File: src/rtl/register_port_sequencer_if.sv
// Command, response and register-file port bundle for the register port sequencer.
// slave is the sequencer's view; master is the view of whatever surrounds it.
interface register_port_sequencer_if #(
   parameter int DATA_WIDTH = 8,
   parameter int ADDR_WIDTH = 4
);
   // Both channels use one rule: a transfer happens on a rising edge where valid
   // and ready are both 1; once raised, valid and its payload hold until then.
   logic                  cmd_valid;
   logic                  cmd_ready;
   logic [1:0]            cmd_op;
   logic [ADDR_WIDTH-1:0] cmd_addr_a;
   logic [ADDR_WIDTH-1:0] cmd_addr_b;
   logic [DATA_WIDTH-1:0] cmd_data;
   logic                  rsp_valid;
   logic                  rsp_ready;
   logic [DATA_WIDTH-1:0] rsp_data;
   logic [ADDR_WIDTH-1:0] rf_address;
   logic                  rf_write_enable;
   logic [DATA_WIDTH-1:0] rf_write_data;
   logic [DATA_WIDTH-1:0] rf_read_data;

   modport slave (
      input  cmd_valid, cmd_op, cmd_addr_a, cmd_addr_b, cmd_data, rsp_ready, rf_read_data,
      output cmd_ready, rsp_valid, rsp_data, rf_address, rf_write_enable, rf_write_data
   );

   modport master (
      output cmd_valid, cmd_op, cmd_addr_a, cmd_addr_b, cmd_data, rsp_ready, rf_read_data,
      input  cmd_ready, rsp_valid, rsp_data, rf_address, rf_write_enable, rf_write_data
   );
endinterface

File: src/rtl/register_port_sequencer.sv
// Runs READ/WRITE/MOVE/SWAP micro-operations through a single-port register file,
// one command in flight, and returns the result on a valid/ready response channel.
module register_port_sequencer #(
   parameter int DATA_WIDTH = 8,
   parameter int ADDR_WIDTH = 4
) (
   input  logic                            clk,
   input  logic                            reset,
   register_port_sequencer_if.slave        bus,
   output logic [2:0]                      state_dbg
);
   localparam logic [1:0] OP_READ  = 2'b00;
   localparam logic [1:0] OP_WRITE = 2'b01;
   localparam logic [1:0] OP_MOVE  = 2'b10;
   localparam logic [1:0] OP_SWAP  = 2'b11;

   typedef enum logic [2:0] {
      IDLE  = 3'd0,
      ACC_A = 3'd1,
      ACC_B = 3'd2,
      WB_A  = 3'd3,
      RESP  = 3'd4
   } state_t;

   state_t                state, state_next;
   logic [1:0]            op_q;
   logic [ADDR_WIDTH-1:0] addr_a_q, addr_b_q;
   logic [DATA_WIDTH-1:0] data_q, tmp_a_q, tmp_b_q, rsp_data_q;
   logic                  accept;

   assign accept    = bus.cmd_valid && (state == IDLE);
   assign state_dbg = state;

   always_ff @(posedge clk or negedge reset) begin
      if (!reset) state <= IDLE;
      else        state <= state_next;
   end

   always_comb begin
      state_next = state;
      case (state)
         IDLE:    if (bus.cmd_valid) state_next = ACC_A;
         ACC_A:   state_next = (op_q == OP_READ || op_q == OP_WRITE) ? RESP : ACC_B;
         ACC_B:   state_next = (op_q == OP_SWAP) ? WB_A : RESP;
         WB_A:    state_next = RESP;
         RESP:    if (bus.rsp_ready) state_next = IDLE;
         default: state_next = IDLE;
      endcase
   end

   // rf_* decode only from state and latched fields, so cmd_* never reaches the file port.
   always_comb begin
      bus.cmd_ready       = 1'b0;
      bus.rsp_valid       = 1'b0;
      bus.rf_address      = '0;
      bus.rf_write_enable = 1'b0;
      bus.rf_write_data   = '0;
      case (state)
         IDLE:  bus.cmd_ready = 1'b1;
         ACC_A: begin
            bus.rf_address = addr_a_q;
            if (op_q == OP_WRITE) begin
               bus.rf_write_enable = 1'b1;
               bus.rf_write_data   = data_q;
            end
         end
         ACC_B: begin
            bus.rf_address      = addr_b_q;
            bus.rf_write_enable = 1'b1;
            bus.rf_write_data   = tmp_a_q;
         end
         WB_A: begin
            bus.rf_address      = addr_a_q;
            bus.rf_write_enable = 1'b1;
            bus.rf_write_data   = tmp_b_q;
         end
         RESP:    bus.rsp_valid = 1'b1;
         default: ;
      endcase
   end

   assign bus.rsp_data = rsp_data_q;

   // In ACC_B the write lands on the closing edge, so the read still shows old b.
   always_ff @(posedge clk or negedge reset) begin
      if (!reset) begin
         op_q       <= '0;
         addr_a_q   <= '0;
         addr_b_q   <= '0;
         data_q     <= '0;
         tmp_a_q    <= '0;
         tmp_b_q    <= '0;
         rsp_data_q <= '0;
      end else begin
         case (state)
            IDLE: if (accept) begin
               op_q     <= bus.cmd_op;
               addr_a_q <= bus.cmd_addr_a;
               addr_b_q <= bus.cmd_addr_b;
               data_q   <= bus.cmd_data;
            end
            ACC_A: begin
               case (op_q)
                  OP_READ:  rsp_data_q <= bus.rf_read_data;
                  OP_WRITE: rsp_data_q <= data_q;
                  default:  tmp_a_q    <= bus.rf_read_data;
               endcase
            end
            ACC_B: begin
               tmp_b_q <= bus.rf_read_data;
               if (op_q == OP_MOVE) rsp_data_q <= tmp_a_q;
            end
            WB_A:    rsp_data_q <= tmp_a_q;
            default: ;
         endcase
      end
   end
endmodule

File: src/flat_wrapper.sv
// flat-port wrapper written by rule: the top's interface ports become plain ports
module register_port_sequencer_flat 
#(
   parameter int DATA_WIDTH = 8,
   parameter int ADDR_WIDTH = 4
)
  (clk, reset, state_dbg, bus_cmd_valid, bus_cmd_op, bus_cmd_addr_a, bus_cmd_addr_b, bus_cmd_data, bus_rsp_ready, bus_rf_read_data, bus_cmd_ready, bus_rsp_valid, bus_rsp_data, bus_rf_address, bus_rf_write_enable, bus_rf_write_data);
  register_port_sequencer_if #(.DATA_WIDTH(DATA_WIDTH), .ADDR_WIDTH(ADDR_WIDTH)) bus_i ();
  input  logic clk;
  input  logic reset;
  output logic [2:0] state_dbg;
  input wire logic [$bits(bus_i.cmd_valid)-1:0] bus_cmd_valid;
  input wire logic [$bits(bus_i.cmd_op)-1:0] bus_cmd_op;
  input wire logic [$bits(bus_i.cmd_addr_a)-1:0] bus_cmd_addr_a;
  input wire logic [$bits(bus_i.cmd_addr_b)-1:0] bus_cmd_addr_b;
  input wire logic [$bits(bus_i.cmd_data)-1:0] bus_cmd_data;
  input wire logic [$bits(bus_i.rsp_ready)-1:0] bus_rsp_ready;
  input wire logic [$bits(bus_i.rf_read_data)-1:0] bus_rf_read_data;
  output wire logic [$bits(bus_i.cmd_ready)-1:0] bus_cmd_ready;
  output wire logic [$bits(bus_i.rsp_valid)-1:0] bus_rsp_valid;
  output wire logic [$bits(bus_i.rsp_data)-1:0] bus_rsp_data;
  output wire logic [$bits(bus_i.rf_address)-1:0] bus_rf_address;
  output wire logic [$bits(bus_i.rf_write_enable)-1:0] bus_rf_write_enable;
  output wire logic [$bits(bus_i.rf_write_data)-1:0] bus_rf_write_data;
  assign bus_i.cmd_valid = bus_cmd_valid;
  assign bus_i.cmd_op = bus_cmd_op;
  assign bus_i.cmd_addr_a = bus_cmd_addr_a;
  assign bus_i.cmd_addr_b = bus_cmd_addr_b;
  assign bus_i.cmd_data = bus_cmd_data;
  assign bus_i.rsp_ready = bus_rsp_ready;
  assign bus_i.rf_read_data = bus_rf_read_data;
  assign bus_cmd_ready = bus_i.cmd_ready;
  assign bus_rsp_valid = bus_i.rsp_valid;
  assign bus_rsp_data = bus_i.rsp_data;
  assign bus_rf_address = bus_i.rf_address;
  assign bus_rf_write_enable = bus_i.rf_write_enable;
  assign bus_rf_write_data = bus_i.rf_write_data;
  register_port_sequencer #(.DATA_WIDTH(DATA_WIDTH), .ADDR_WIDTH(ADDR_WIDTH)) u_core (.clk(clk), .reset(reset), .bus(bus_i), .state_dbg(state_dbg));
endmodule
File: config.mk
export PLATFORM = asap7
export DESIGN_NAME = register_port_sequencer_flat
export DESIGN_NICKNAME = d
export VERILOG_FILES = /design/src/rtl/register_port_sequencer_if.sv /design/src/rtl/register_port_sequencer.sv /design/src/flat_wrapper.sv
export SDC_FILE = /design/constraint.sdc
export NUM_CORES = 1
export LEC_CHECK = 0
export ABC_CLOCK_PERIOD_IN_PS = 260
export BUFFER_PORTS_ARGS = -buffer_cell BUFx2_ASAP7_75t_R
export CAP_MARGIN = 10
export CELL_PAD_IN_SITES_DETAIL_PLACEMENT = 1
export CELL_PAD_IN_SITES_GLOBAL_PLACEMENT = 1
export CORE_ASPECT_RATIO = 1.1
export CORE_UTILIZATION = 30
export CORNER = TC
export CTS_CLUSTER_DIAMETER = 15
export CTS_CLUSTER_SIZE = 12
export DETAILED_ROUTE_END_ITERATION = 10
export PLACE_DENSITY_LB_ADDON = 0.1
export SYNTH_ARGS = -nofsm -noshare
export SYNTH_HDL_FRONTEND = slang
export SYNTH_SLANG_ARGS = --single-unit
File: constraint.sdc
# times in ps, capacitances in fF
create_clock -name clk -period 260 [get_ports clk]
set_input_delay 26 -clock clk [delete_from_list [all_inputs] [get_ports clk]]
set_output_delay 26 -clock clk [all_outputs]
set_load 1 [all_outputs]
File: asap7_excerpts/config.mk
# From asap7/config.mk (excerpt)
# The design's config.mk overrides what is set with ?=.
export DONT_USE_CELLS          = *x1p*_ASAP7* *xp*_ASAP7*
export DONT_USE_CELLS          += SDF* ICG*
export IO_PLACER_H             ?= M4
export IO_PLACER_V             ?= M5
export PLACE_DENSITY ?= 0.60
export MIN_ROUTING_LAYER       ?= M2
export MIN_CLK_ROUTING_LAYER   ?= M4
export MAX_ROUTING_LAYER       ?= M7
File: asap7_excerpts/tech.lef
# From asap7/lef/asap7_tech_1x_201209.lef (excerpt)
LAYER M1
  TYPE ROUTING ;
  DIRECTION VERTICAL ;
  PITCH 0.036 ;
  WIDTH 0.018 ;
END M1
LAYER M2
  TYPE ROUTING ;
  DIRECTION HORIZONTAL ;
  WIDTH 0.018 ;
  PITCH 0.045 0.036 ;
END M2
LAYER M3
  TYPE ROUTING ;
  DIRECTION VERTICAL ;
  PITCH 0.036 ;
  WIDTH 0.018 ;
END M3
LAYER M4
  TYPE ROUTING ;
  DIRECTION HORIZONTAL ;
  PITCH 0.048 ;
  WIDTH 0.024 ;
END M4
LAYER M5
  TYPE ROUTING ;
  DIRECTION VERTICAL ;
  PITCH 0.048 ;
  WIDTH 0.024 ;
END M5
LAYER M6
  TYPE ROUTING ;
  DIRECTION HORIZONTAL ;
  PITCH 0.064 ;
  WIDTH 0.032 ;
END M6
LAYER M7
  TYPE ROUTING ;
  DIRECTION VERTICAL ;
  PITCH 0.064 ;
  WIDTH 0.032 ;
  TYPE ROUTING ;
  DIRECTION VERTICAL ;
END M7
# From asap7/lef/asap7sc7p5t_28_R_1x_220121a.lef (excerpt)
SITE asap7sc7p5t
  CLASS CORE ;
  SIZE 0.054 BY 0.270 ;
END asap7sc7p5t
File: asap7_excerpts/setRC.tcl
# From asap7/setRC.tcl (excerpt)
# Resistance in kohm and capacitance in fF, per um of wire. Final timing uses extracted values instead.
set_layer_rc -layer M2 -resistance 4.62311E-02 -capacitance 1.84542E-01
set_layer_rc -layer M3 -resistance 3.63251E-02 -capacitance 1.53955E-01
set_layer_rc -layer M4 -resistance 2.03083E-02 -capacitance 1.89434E-01
set_layer_rc -layer M5 -resistance 1.93005E-02 -capacitance 1.71593E-01
set_layer_rc -layer M6 -resistance 1.18619E-02 -capacitance 1.76146E-01
set_layer_rc -layer M7 -resistance 1.25311E-02 -capacitance 1.47030E-01
set_wire_rc -signal -resistance 3.23151E-02 -capacitance 1.73323E-01
set_wire_rc -clock -resistance 5.13971E-02 -capacitance 1.44549E-01
File: asap7_excerpts/cells.lib
/* Excerpt of the cell library that the flow read, with its values unchanged. Cells: for some kinds
   of gate, the type with the most total area after synthesis (run 1). It also covers part of the
   worst setup path after synthesis (run 1). Delay tables are given for some arcs of that path.
   Further tables are examples, with their first few index points only. All files have the units and
   conditions of the first. Everything else is left out. */
/* asap7/lib/NLDM/asap7sc7p5t_INVBUF_RVT_TT_nldm_220122.lib.gz */
library (asap7sc7p5t_INVBUF_RVT_TT_nldm_211120) {
  delay_model : table_lookup;
  capacitive_load_unit (1,ff);
  leakage_power_unit : "1pW";
  time_unit : "1ps";
  voltage_unit : "1V";
  nom_temperature : 25;
  nom_voltage : 0.7;
  operating_conditions (PVT_0P7V_25C) {
    process : 1;
    temperature : 25;
    voltage : 0.7;
  }
  lu_table_template (delay_template_7x7_x1) {
    variable_1 : input_net_transition;
    variable_2 : total_output_net_capacitance;
  }
  cell (BUFx2_ASAP7_75t_R) {
    area : 0.0729;
    pin (Y) {
      direction : output;
      function : "A";
      timing () {
        related_pin : "A";
        timing_sense : positive_unate;
        timing_type : combinational;
        cell_fall (delay_template_7x7_x1) {
          index_1 ("5, 10, 20, 40, 80, 160, 320");
          index_2 ("1.44, 2.88, 5.76, 11.52, 23.04, 46.08, 92.16");
          values ( \
            "18.469, 21.5177, 26.7805, 36.4587, 55.2937, 92.8053, 167.651", \
            "20.1543, 23.2247, 28.4881, 38.1668, 57.0363, 94.5265, 169.396", \
            "23.8343, 26.8191, 32.0155, 41.7962, 60.6564, 98.2173, 173.081", \
            "30.2713, 33.4216, 38.7057, 48.4234, 67.1997, 104.667, 179.54", \
            "39.1506, 42.5447, 48.1008, 57.9234, 76.8625, 114.324, 189.127", \
            "51.4428, 55.2048, 61.1634, 71.2342, 90.1515, 127.804, 202.553", \
            "67.8243, 72.1925, 78.8022, 89.4095, 108.375, 145.638, 220.33" \
          );
        }
      }
    }
    pin (A) {
      direction : input;
      capacitance : 0.534279;
    }
  }
  cell (INVx2_ASAP7_75t_R) {
    area : 0.05832;
    pin (Y) {
      direction : output;
      function : "!A";
      timing () {
        related_pin : "A";
        timing_sense : negative_unate;
        timing_type : combinational;
        cell_fall (delay_template_7x7_x1) {
          index_1 ("5, 10, 20, 40, 80, 160, 320");
          index_2 ("1.44, 2.88, 5.76, 11.52, 23.04, 46.08, 92.16");
          values ( \
            "5.72438, 8.12161, 12.8499, 22.1735, 40.862, 78.2716, 153.012", \
            "7.30973, 9.83937, 14.5092, 23.8839, 42.5137, 79.938, 154.639", \
            "9.59509, 12.9774, 18.1067, 27.4291, 46.1422, 83.5147, 158.124", \
            "12.5998, 17.2747, 24.2315, 34.7631, 53.3924, 90.5851, 165.239", \
            "16.4394, 22.9061, 32.6405, 46.77, 67.9027, 104.956, 179.416", \
            "21.1929, 30.1373, 43.4081, 62.7872, 91.71, 134.283, 208.809", \
            "26.7563, 38.9331, 57.5861, 84.5454, 124.127, 182.486, 267.653" \
          );
        }
      }
    }
    pin (A) {
      direction : input;
      capacitance : 1.19281;
    }
  }
}
/* asap7/lib/NLDM/asap7sc7p5t_OA_RVT_TT_nldm_211120.lib.gz */
library (asap7sc7p5t_OA_RVT_TT_nldm_211120) {
  cell (OAI22x1_ASAP7_75t_R) {
    area : 0.1458;
    leakage_power () {
      value : 175.944;
    }
    pin (Y) {
      direction : output;
      function : "(!A1 * !A2) + (!B1 * !B2)";
    }
    pin (A1) {
      direction : input;
      capacitance : 1.07027;
    }
    pin (A2) {
      direction : input;
      capacitance : 1.2082;
    }
    pin (B1) {
      direction : input;
      capacitance : 0.978748;
    }
    pin (B2) {
      direction : input;
      capacitance : 1.12179;
    }
  }
}
/* asap7/lib/NLDM/asap7sc7p5t_SEQ_RVT_TT_nldm_220123.lib */
library (asap7sc7p5t_SEQ_RVT_TT_nldm_220123) {
  power_lut_template (passive_power_template_7x1) {
    variable_1 : input_transition_time;
  }
  cell (DFFASRHQNx1_ASAP7_75t_R) {
    area : 0.37908;
    leakage_power () {
      value : 288.555;
    }
    pin (QN) {
      direction : output;
      function : "IQN";
    }
    pin (CLK) {
      direction : input;
      capacitance : 0.462899;
      internal_power () {
        when : "(!D * !RESETN * !SETN * !QN)";
        rise_power (passive_power_template_7x1) {
          index_1 ("5, 10");
          values ( \
            "0.267014, 0.264108" \
          );
        }
      }
    }
    pin (D) {
      direction : input;
      capacitance : 0.561679;
    }
    pin (RESETN) {
      direction : input;
      capacitance : 0.73979;
    }
    pin (SETN) {
      direction : input;
      capacitance : 1.07945;
    }
    ff (IQN,IQNN) {
      clear : "!SETN";
      clocked_on : "CLK";
      next_state : "!D";
      preset : "!RESETN";
    }
  }
}
/* asap7/lib/NLDM/asap7sc7p5t_SIMPLE_RVT_TT_nldm_211120.lib.gz */
library (asap7sc7p5t_SIMPLE_RVT_TT_nldm_211120) {
  lu_table_template (delay_template_7x7_x1) {
    variable_1 : input_net_transition;
    variable_2 : total_output_net_capacitance;
  }
  cell (NAND2x1_ASAP7_75t_R) {
    area : 0.08748;
    leakage_power () {
      value : 91.2355;
    }
    pin (Y) {
      direction : output;
      function : "(!A) + (!B)";
    }
    pin (A) {
      direction : input;
      capacitance : 0.990183;
    }
    pin (B) {
      direction : input;
      capacitance : 0.990331;
    }
  }
  cell (NOR2x1_ASAP7_75t_R) {
    area : 0.08748;
    leakage_power () {
      value : 82.0628;
    }
    pin (Y) {
      direction : output;
      function : "(!A * !B)";
    }
    pin (A) {
      direction : input;
      capacitance : 1.00136;
    }
    pin (B) {
      direction : input;
      capacitance : 1.01718;
    }
  }
  cell (OR5x1_ASAP7_75t_R) {
    area : 0.11664;
    pin (Y) {
      direction : output;
      function : "(A) + (B) + (C) + (D) + (E)";
      timing () {
        related_pin : "D";
        timing_sense : positive_unate;
        timing_type : combinational;
        cell_fall (delay_template_7x7_x1) {
          index_1 ("5, 10, 20, 40, 80, 160, 320");
          index_2 ("0.72, 1.44, 2.88, 5.76, 11.52, 23.04, 46.08");
          values ( \
            "44.6908, 49.2115, 56.4954, 68.3549, 88.8618, 127.063, 201.907", \
            "45.8259, 50.3696, 57.6235, 69.4994, 90.048, 128.197, 203.048", \
            "47.8468, 52.3726, 59.6515, 71.5095, 92.0576, 130.219, 205.047", \
            "51.3961, 55.9351, 63.1926, 75.0521, 95.6129, 133.757, 208.621", \
            "56.8545, 61.5112, 68.937, 80.9289, 101.544, 139.736, 214.59", \
            "64.6444, 69.4907, 77.1637, 89.4684, 110.467, 149.096, 224.027", \
            "76.0607, 81.3462, 89.5397, 102.439, 123.923, 162.694, 238.036" \
          );
        }
      }
    }
    pin (A) {
      direction : input;
      capacitance : 0.516661;
    }
    pin (B) {
      direction : input;
      capacitance : 0.469667;
    }
    pin (C) {
      direction : input;
      capacitance : 0.468006;
    }
    pin (D) {
      direction : input;
      capacitance : 0.468636;
    }
    pin (E) {
      direction : input;
      capacitance : 0.505944;
    }
  }
}
After elaboration in Yosys (flattened, before gate mapping)
Cells that the tools add are included.
W data, S select, Z words.

word-level totals
  flip-flop bits (word level) = 45
  output and inout bits = 26
  bits of input ports = 30
  word-level logic and storage cells = 47

operators by class
  reductions and logical operators = 12
  muxes and demuxes = 15
  bitwise gates (word level) = 1
  equality and inequality tests = 11

operators with widths
  cell                  number
  $pmux W8 S3           2
  $mux W8               2
  $pmux W8 S2           1
  $pmux W3 S5           1
  $mux W3               4
  $pmux W4 S2           1
  $eq A3 B2 Y1 const B  2
  $reduce_and A2 Y1     3
  $reduce_or A2 Y1      3
  $eq A2 B2 Y1 const B  2
  $ne A2 B2 Y1 const B  2
  $eq A3 B1 Y1 const B  1
  $eq A3 B3 Y1 const B  1
  $logic_not A3 Y1      1
  $mux W1               3
  $ne A3 B1 Y1 const B  1
  $reduce_and A3 Y1     1
  $reduce_bool A3 Y1    1
  $eq A2 B1 Y1 const B  1
  $logic_not A2 Y1      1
  $ne A2 B1 Y1 const B  1
  $pmux W1 S2           1
  $logic_and A1 B1 Y1   1
  $logic_or A1 B1 Y1    1
  $not A1 Y1            1

Depth between registers and ports, before layout
Gate-level depths: netlist (run 1).

  depth after elaboration = 4
  depth in mapped cells = 7
  depth with buffers taken out = 4

Least setup slack after synthesis (run 1)
Ideal clock, no wire load.

  kind = register to output
  from = register u_core.state[2], in the netlist u_core.state_dbg[2]
  to = output bus_rf_write_data[7]
  arrival time = 203.6 ps
  stages on the path, launching flop included = 6
  buffers on the path = 1
  data required time = 234.0 ps
  setup slack = 30.4 ps
  path through = DFFASRHQNx1 -> INVx2 -> OR5x1 -> BUFx2 -> OA222x2 -> INVx2

between the ends
  cells in the longest elaborated chain, start to end = 2
  elaborated cells on any way between the ends = 4
  those cells by class = 3 x eq/ne; 1 x mux

ends and longest elaborated chain
  what                                          RTL line                       source
  from (decl)                                   register_port_sequencer.sv:25  state_t state, state_next;
  from (signal assigned)                        register_port_sequencer.sv:36  else state <= state_next;
  $eq A3 B2 Y1 or $eq A3 B1 Y1 (tied branches)  register_port_sequencer.sv:58  case (state)
  $pmux W8 S3 *                                 register_port_sequencer.sv:58
  to (decl)                                     flat_wrapper.sv:24             output wire logic [$bits(bus_i.rf_write_data)-1:0] bus_rf_write_data;

Mark *: on every way between the ends. The rest lies on a longest branch, timed or not.

Final worst setup path (run 1)
  from = register u_core.state[2], in the netlist u_core.state_dbg[2]
  to = output bus_rf_write_data[2]

The elaborated chain is that of the path after synthesis.

Use of the excerpt's cells after synthesis (run 1)
cells by type
  cell type         number  area of all instances (sq um)
  DFFASRHQNx1       45      17.059
  OAI22x1           12      1.750
  NAND2x1           19      1.662
  NOR2x1            19      1.662
  INVx2             10      0.583
  BUFx2             5       0.364
  OR5x1             1       0.117
  other types (21)  127     12.655
  all cells         238     35.852

Slew, load and delay along the worst setup path after synthesis (run 1)
Ideal clock, no wire load.

start of the path
  kind = register to output
  launch clock arrival = 0.0 ps

arc by arc
  cell type    pins       transitions   input transition (ps)  fanout  output load (fF)  cell delay (ps)
  DFFASRHQNx1  CLK -> QN  rise -> rise  0.0                    4       3.70              67.3
  INVx2        A -> Y     rise -> fall  46.1                   7       4.23              21.6
  OR5x1        D -> Y     fall -> fall  24.2                   1       0.53              47.4
  BUFx2        A -> Y     fall -> fall  14.8                   8       4.36              27.7
  OA222x2      A2 -> Y    fall -> fall  19.2                   1       1.19              31.5
  INVx2        A -> Y     fall -> rise  12.9                   1       1.00              8.1

at the end point
  arrival time = 203.6 ps
  data required time = 234.0 ps
  setup slack = 30.4 ps

==> results of run 1 <==
[cells in the final DEF, fill, tap and decap left out, drive strengths merged]
cell / count
BUF: 131
DFFASRHQN: 45
TIEHI: 45
INV: 33
AO21: 21
NOR2: 20
OR3: 19
NAND2: 19
OA21: 17
OAI22: 12
AND3: 10
OA222: 8
OA211: 8
AND2: 2
OR5: 1
OAI21: 1
AO22: 1
OR4: 1
AO32: 1
[worst max path at each step]
stage / startpoint / end / slack (ps)
3_5_place_dp: u_core.state_dbg[2] / bus_rf_write_data[5] / 11
4_1_cts: u_core.state_dbg[2] / bus_rf_write_data[5] / -48
3_3_place_gp: u_core.state_dbg[2] / bus_rf_write_data[5] / 10
6_report: u_core.state_dbg[2] / bus_rf_write_data[2] / -45
2_1_floorplan: u_core.state_dbg[2] / bus_rf_write_data[7] / 30
5_1_grt: u_core.op_q[1] / bus_rf_write_data[2] / -54
[logic make-up (layout without fill, tap and decap cells)]
logic type | count (synthesis) | after routing | synth area share
flip-flops | 45 | 45 | 0.4758
AND/OR/NAND/NOR | 72 | 72 | 0.1834
other | 1 | 45 | 0.001220
buffers and inverters | 51 | 164 | 0.1110
AO/OA/AOI/OAI | 69 | 69 | 0.2285
[metal layers]
layer  vias to the layer above  GRT usage  share of wire
M5                           0    0.02079          0.032
M1                        1078          -              -
M4                          30    0.02274          0.064
M7                           -          0              0
M2                        1585     0.1425           0.41
M3                         116     0.1303           0.49
M6                           0          0              0
[repair_timing]
item                                    4_1_cts  5_1_grt
cloned                                        0        2
setup buffers                                11       11
hold buffers                                 30        3
gates resized for setup                      19       13
pin swaps                                     3        3
endpoints found under the setup margin       13       20
hold endpoints to repair                     36        3
[registers in the layout, indices dropped and copies added (netlist names)]
register,cells
u_core.data_q,8
u_core.addr_b_q,4
u_core.addr_a_q,4
u_core.state_dbg,3
u_core.op_q,2
u_core.tmp_b_q,8
u_core.bus.rsp_data,8
u_core.tmp_a_q,8
[area by class of cell]
class,count,area (um2),area share
sequential,45,17.06,0.3462
inverter,32,1.618,0.03284
tie,45,1.968,0.03994
clock inverter,1,0.07290,0.001479
tap,84,2.449,0.04970
multi-input combinational,141,14.94,0.3033
timing repair buffer,124,10.41,0.2112
clock buffer,7,0.7582,0.01538
[stage by stage]
stage / util / worst slack, ps / hold WS [ps] / power [mW] / area [um2]
global placement: 0.3677 / 10.32 / 50.58 / 1.032 / 43.23
finish: 0.4191 / -44.91 / 4.148 / 1.219 / 49.28
detailed placement: 0.3677 / 10.66 / 50.83 / 1.035 / 43.23
CTS: 0.4059 / -47.65 / 0.2409 / 1.196 / 47.72
floorplan: - / 30.42 / 4.837 / 0.9392 / 37.78
global route: 0.4191 / -54.05 / 0.8006 / 1.272 / 49.28
[report_power, final]
group          switching [mW]  total (mW)  internal [mW]
Sequential             0.0916       0.442          0.351
Combinational           0.298       0.657          0.359
Clock                  0.0667       0.120         0.0531
Total                   0.456        1.22          0.763
[worst register-to-register path, stage by stage, from the launching register on]
cell and delay (ps):
DFFASRHQNx1 79, INVx2 15, BUFx3 19, BUFx6f 18
NAND2x2 11, BUFx3 20, BUFx6f 19, OA211x2 39
OAI22x1 16
==> results_dict.tcl, run 1 <==
set metrics [dict create \
    r2r_end "u_core.bus.rsp_data[5]" \
    cellPowerDensity_nw_per_um2 24740 \
    fin_crit_ps 304.9 \
    rr_worst_depth 8 \
    die_y_um 13.47 \
    max_stage_delay_ps 74 \
    cp_num_buf_inv 3 \
    grt_pass1_wl_um 1358 \
    cp_slowest_cell "OR5x2" \
    slew_violations 0 \
    routed_wl_um 877 \
    track_usage 0.06483 \
    min_path_cells 3 \
    io_pins 56 \
    core_area_um2 117.6 \
    cp_num_cells 5 \
    hold_viol 0 \
    fin_skew_ps 3.103 \
    maxCapViolations 0 \
    hold_class "in2reg" \
    drive_above_1_share 0.5013 \
    cts_buffer_depth 2 \
    rrSetupSlack_ps 5 \
    setup.worst_path.start_class "flop" \
    r2r_start "u_core.state_dbg[1]" \
    min_period_over_period 1.173 \
    grt_start_max_net_pins 46 \
    ant_nets 0 \
    dp_cells 416 \
    finalSetupViolCount 14 \
    yosys-top-cells-area "DFFASRHQNx1 48%, OAI22x1 4.9%, OA21x2 4.8%" \
    status "finished with violations" \
    wire_per_inst_um 1.831 \
    diodes 0 \
    crit_arrival_ps 279 \
    first_iter_violations 51 \
    synth_top_area_frac 0.4758 \
    critPathRequiredTime_ps 234 \
    rows 42 \
    hp-start "bus_cmd_op[0]" \
    remaining_drc_errors 0 \
    cts_sinks 45 \
    cts_tree "built" \
    fillers 799 \
    initial_utilization 0.3049 \
    ys_warn_count 1 \
    hpwl_um 608.1 \
    cp_cell_sequence "INVx2 > OR5x2 > OA222x2 > INVx2 > BUFx3" \
    io_buffers 55 \
    crit_path_end_kind "output port" \
    drtPass1Iterations 2 \
    globalplace.congestion 0.5173 \
    vias_per_cell 5.864 \
    fmax_mhz 3280 \
    grt_pass1_vias 2727 \
    vias 2809 \
    async_reset_ff_frac 1.000 \
    post-synth-top-count-cell "DFFASRHQNx1" \
    cellLeakagePower_nw 37.95 \
    rsz0062_at_grt "true" \
    tns_ps -508.5 \
    wl_m4_um 56 \
    cts-root-buf "BUFx4" \
    crit_path_frequent_cell "INVx2" \
    worst_pin_slew_ps 204.3 \
    m2_length_um 358 \
    yosys.area.top_type "DFFASRHQNx1" \
    cp_top_family "simple AND/OR/NAND/NOR gates" \
    final_net_count 424 \
    synth_ff_type "DFFASRHQNx1" \
    syn_avg_cell_area_um2 0.1506 \
    die_w_um 12.42 \
    violations "setup timing" \
    htree_num_levels 2 \
    critPathMaxFanout 8 \
    netlist_instances 238 \
    setup_ws_ps -44.91 \
    die_area_um2 167.3 \
    peakVddDrop_mv 7.143 \
    ys_ff_latch 45 \
    netlist_area_um2 35.85 \
    max_slew_margin 0.3615 \
    cts_buffers 5 \
    synthTopCellsByCount "45 x DFFASRHQNx1, 21 x INVx1, 19 x NAND2x1, 19 x NOR2x1, 19 x OR3x1" \
    min_to "u_core.op_q[0]" \
    crit_type "reg2out" \
    ys_seq_area_frac 0.4758 \
    ys_types 28 \
    cts.clk_slew.worst_paths_ps 25 \
    m3WireLength_um 433 \
    syn_to_final_growth_pct 37.46 \
    overflow 0 \
    clock_latency_ps 58 \
    final_cells 479 \
]
Power figures use the tool's default switching activity.
==> run 2, diff against run 1 <==
--- a/config.mk
+++ b/config.mk
@@ -5,7 +5,7 @@
 export SDC_FILE = /design/constraint.sdc
 export NUM_CORES = 1
 export LEC_CHECK = 0
-export ABC_CLOCK_PERIOD_IN_PS = 260
+export ABC_CLOCK_PERIOD_IN_PS = 360
 export BUFFER_PORTS_ARGS = -buffer_cell BUFx2_ASAP7_75t_R
 export CAP_MARGIN = 10
 export CELL_PAD_IN_SITES_DETAIL_PLACEMENT = 1
==> constraint.sdc (replaced) <==
# times in ps, capacitances in fF
create_clock -name clk -period 360 [get_ports clk]
set_input_delay 36 -clock clk [delete_from_list [all_inputs] [get_ports clk]]
set_output_delay 36 -clock clk [all_outputs]
set_load 1 [all_outputs]
==> results_dict.tcl, run 2 (synthesis results as in run 1) <==
set metrics [dict create \
    top_usage_layer "M2" \
    status "finished, final reports clean" \
    grt_pass1_wl_um 1326 \
    globalplace.congestion 0.5233 \
    critPathMaxFanout 8 \
    cellPowerDensity_nw_per_um2 18030 \
    rsz0062_at_grt "false" \
    max_slew_margin 0.3485 \
    first_iter_violations 69 \
    crit_type "reg2out" \
    drtPass1Iterations 3 \
    vias_per_cell 5.879 \
    core_area_um2 117.6 \
    m3WireLength_um 411 \
    routed_wl_um 835 \
    cts_buffers 5 \
    switching_share 0.3883 \
    cts-root-buf "BUFx4" \
    hpwl_um 589.9 \
    fin_crit_ps 348.1 \
    clock_latency_ps 58 \
    syn_to_final_growth_pct 26.56 \
    vias 2616 \
    rrSetupSlack_ps 72 \
    slew_violations 0 \
    maxCapViolations 0 \
    remaining_drc_errors 0 \
    cellLeakagePower_nw 29.97 \
    hold_viol 0 \
    cts_tree "built" \
    crit_path_end_kind "output port" \
    p_total_mw 0.8179 \
    r2r_end "u_core.bus.rsp_data[2]" \
    die_y_um 13.47 \
    combPwrFrac 0.495 \
    critPathCapture "bus_rf_write_data[6]" \
    initial_utilization 0.3049 \
    diodes 0 \
    min_period_over_period 0.9670 \
    track_usage 0.06373 \
    fmax_mhz 2873 \
    die_area_um2 167.3 \
    drive_above_1_share 0.4404 \
    rows 42 \
    cts_buffer_depth 2 \
    critPathRequiredTime_ps 324 \
    rr_worst_depth 5 \
    htree_num_levels 2 \
    switchingPower_mw 0.3176 \
    cts.clk_slew.worst_paths_ps 27 \
    peakVddDrop_mv 5.197 \
    p_int_mw 0.5003 \
    io_pins 56 \
    mostFrequentLayoutCells "82 x BUFx2, 45 x DFFASRHQNx1, 45 x TIEHIx1, 21 x INVx1" \
    crit_arrival_ps 312 \
    setup.worst_path.start_class "flop" \
    m2_length_um 346 \
    grt_start_max_net_pins 46 \
    grt_pass1_vias 2647 \
    final_common_cell "BUFx2" \
    wl_m4_um 48 \
    io_buffers 55 \
    worst_pin_slew_ps 208.5 \
    r2r_start "u_core.op_q[1]" \
    seq_power_share 0.396 \
    overflow 0 \
    hold_class "in2reg" \
    crit_start "u_core.op_q[1]" \
    final_core_util 0.3859 \
    tns_ps 0 \
    die_w_um 12.42 \
    cts_sinks 45 \
    final_net_count 390 \
    clkPwrFrac 0.110 \
    m3_usage 0.1300 \
    grt_use_m2 0.1399 \
    finalSetupViolCount 0 \
    use_m4 0.02104 \
    wire_per_inst_um 1.876 \
    fin_skew_ps 3.859 \
    ant_nets 0 \
]
==> run 2: cell type report <==
class                   count  area, um2
tie cells                  45      1.968
flip-flops and latches     45      17.06
clock inverters             2     0.1458
well taps                  84      2.449
clock buffers               6     0.7144
repair buffers             90      6.678
inverters                  32      1.575
multi-input cells         141      14.78
fillers                   765      72.20
==> run 2: worst min path at each step <==
stage / startpoint / endpoint / slack (ps) / depth (start not counted)
3_5_place_dp: u_core.bus.rsp_data[7] / u_core.bus.rsp_data[7] / 57 / 1
3_3_place_gp: u_core.bus.rsp_data[7] / u_core.bus.rsp_data[7] / 57 / 1
2_1_floorplan: reset / u_core.addr_a_q[0] / 15 / 0
4_1_cts: bus_rf_read_data[4] / u_core.tmp_a_q[4] / 0.7 / 2
5_1_grt: bus_rf_read_data[3] / u_core.tmp_b_q[3] / 0.5 / 2
6_report: bus_rf_read_data[3] / u_core.tmp_a_q[3] / 3 / 2
==> run 2: timing repair <==
item	in CTS	in global routing
setup endpoints to repair	4	0
hold endpoints to repair	31	2
resized for setup	1	0
setup buffers	0	0
hold buffers	26	1
==> run 2: per-stage QoR <==
step                cell area (um2)  cells  hold slack [ps]  worst slack [ps]
floorplan                     37.78    282            14.84             120.4
detailed placement            42.53    410            57.38             65.11
global route                  45.37    445           0.4922             1.128
CTS                           45.30    444           0.6859             9.682
finish                        45.37    445            3.158             11.89
global placement              42.53    410            57.08             68.50
==> run 2: worst max-delay path: stages, from the launching register on <==
cell	delay, ps
DFFASRHQNx1	86
INVx1	21
OR5x1	78
OA222x2	43
INVx2	8
BUFx2	17
==> run 2: power groups by stage <==
| stage | clock network (mW) | registers, mW | logic (mW) |
|---|---|---|---|
| 3_3_place_gp | 0 | 0.329 | 0.400 |
| 5_1_grt | 0.0969 | 0.329 | 0.427 |
| 2_1_floorplan | 0 | 0.312 | 0.366 |
| 4_1_cts | 0.0928 | 0.324 | 0.408 |
| 3_5_place_dp | 0 | 0.329 | 0.403 |
| 6_report | 0.0896 | 0.324 | 0.405 |
==> run 2: metal layers <==
layer  share of wire  vias to the layer above
M3              0.49                       99
M1                 -                     1010
M7                 0                        -
M5             0.036                        0
M4             0.057                       30
M6                 0                        0
M2              0.41                     1477
==> run 3, diff against run 2 <==
--- a/config.mk
+++ b/config.mk
@@ -11,11 +11,12 @@
 export CELL_PAD_IN_SITES_DETAIL_PLACEMENT = 1
 export CELL_PAD_IN_SITES_GLOBAL_PLACEMENT = 1
 export CORE_ASPECT_RATIO = 1.1
-export CORE_UTILIZATION = 30
+export CORE_UTILIZATION = 37
 export CORNER = TC
 export CTS_CLUSTER_DIAMETER = 15
 export CTS_CLUSTER_SIZE = 12
 export DETAILED_ROUTE_END_ITERATION = 10
+export GPL_TIMING_DRIVEN = 0
 export PLACE_DENSITY_LB_ADDON = 0.1
 export SYNTH_ARGS = -nofsm -noshare
 export SYNTH_HDL_FRONTEND = slang
==> results_dict.tcl, run 3 (synthesis results as in run 1) <==
set metrics [dict create \
    globalplace.congestion 0.5447 \
    tns_ps 0 \
    vias 2678 \
    ant_nets 0 \
    cellLeakagePower_nw 33.15 \
    cts_sinks 45 \
    die_area_um2 140.3 \
    m3WireLength_um 411 \
    crit_type "reg2out" \
    routed_wl_um 818 \
    m2_length_um 313 \
    final_common_cell "BUFx2" \
    seq_power_share 0.372 \
    overflow 0 \
    cts_tree "built" \
    remaining_drc_errors 0 \
    fin_area_um2 46.85 \
    grt_start_max_net_pins 46 \
    cts.clk_slew.worst_paths_ps 45 \
    crit_arrival_ps 306 \
    setup.worst_path.start_class "flop" \
    die_w_um 11.39 \
    hold_class "in2reg" \
    critPathRequiredTime_ps 324 \
    diodes 0 \
    r2r_start "u_core.state_dbg[2]" \
    rows 37 \
    max_slew_margin 0.3852 \
    switching_share 0.3772 \
    initial_utilization 0.3842 \
    fin_skew_ps 6.600 \
    fin_crit_ps 342.3 \
    p_total_mw 0.8544 \
    syn_to_final_growth_pct 30.66 \
    crit_start "u_core.state_dbg[2]" \
    vias_per_cell 5.991 \
    slew_violations 0 \
    hpwl_um 597.3 \
    peakVddDrop_mv 3.735 \
    drive_above_1_share 0.4558 \
    post_dp_cell_area_um2 43.94 \
    cts.repair.resized 0 \
    status "finished, final reports clean" \
    grt_pass1_vias 2626 \
    combPwrFrac 0.524 \
    track_usage 0.07434 \
    clkPwrFrac 0.104 \
    final_net_count 402 \
    hp-start "bus_cmd_addr_a[0]" \
    die_y_um 12.32 \
    cellPowerDensity_nw_per_um2 18240 \
    critPathMaxFanout 10 \
    fmax_mhz 2921 \
    worst_pin_slew_ps 196.7 \
    crit_path_end_kind "output port" \
    cts-root-buf "BUFx2" \
    io_buffers 55 \
    htree_num_levels 2 \
    wl_m4_um 63 \
    maxCapViolations 0 \
    cts_setup_buffers 0 \
    drtPass1Iterations 3 \
    cts_buffers 5 \
    clock_latency_ps 58 \
    switchingPower_mw 0.3223 \
    cts_buffer_depth 2 \
    p_int_mw 0.5320 \
    finalSetupViolCount 0 \
    fillers 681 \
    hold_viol 0 \
    min_period_over_period 0.9510 \
    first_iter_violations 33 \
    mostFrequentLayoutCells "93 x BUFx2, 45 x DFFASRHQNx1, 45 x TIEHIx1, 21 x INVx1" \
    core_area_um2 93.33 \
    wire_per_inst_um 1.830 \
    rsz0062_at_grt "false" \
    grt_pass1_wl_um 1305 \
    hold_buffers 28 \
    io_pins 56 \
]
[run 3: path summary, 6_finish.rpt]
check / endpoint / slack [ps] / depth (start not counted)
setup / recovery: bus_rf_address[3] / 18 / 6
hold / removal: u_core.addr_a_q[0] / 6 / 3
setup reg to reg: u_core.tmp_a_q[6] / 111 / 6
hold reg to reg: u_core.bus.rsp_data[1] / 54 / 1
max in group asynchronous: u_core.op_q[0] / 310 / 1
min in group asynchronous: u_core.bus.rsp_data[3] / 14 / 1
[run 3: cell type report]
cell class | instances | area [um2] | area share
tie cells | 45 | 1.968 | 0.04202
inverters | 32 | 1.575 | 0.03361
clock inverters | 1 | 0.08748 | 0.001867
clock buffers | 7 | 0.7727 | 0.01650
flip-flops and latches | 45 | 17.06 | 0.3641
plain buffers | 19 | 2.406 | 0.05135
repair buffers | 83 | 6.051 | 0.1292
multi-input cells | 141 | 14.77 | 0.3153
well taps | 74 | 2.158 | 0.04606
[run 3: per-stage QoR]
step                      setup slack (ps)    util  hold slack, ps  cells
after floorplan                      120.4       -           14.84    282
after global placement               88.46  0.4709           56.97    411
after detailed placement             87.09  0.4709           57.32    411
after CTS                            16.70  0.5020           5.623    447
after global routing                 5.188  0.5020           2.938    447
final                                17.65  0.5020           6.244    447
[run 3: critical path, cell delays in order (launching register included)]
cell and delay, ps:
DFFASRHQNx1 83, INVx2 23, OR3x1 35, BUFx3 28, BUFx3 34, OAI22x1 18
BUFx2 24
[run 3: layer usage]
layer | GRT usage | part of all wire
M7 | 0 | 0
M6 | 0 | 0
M5 | 0.02353 | 0.035
M4 | 0.02208 | 0.077
M3 | 0.1520 | 0.50
M2 | 0.1663 | 0.38
[run 3: power by group through the flow]
stage / clock network [mW] / logic (mW) / registers (mW)
CTS: 0.0901 / 0.452 / 0.318
global placement: 0 / 0.443 / 0.323
floorplan: 0 / 0.366 / 0.312
detailed placement: 0 / 0.446 / 0.324
global route: 0.0937 / 0.473 / 0.324
finish: 0.0885 / 0.448 / 0.318
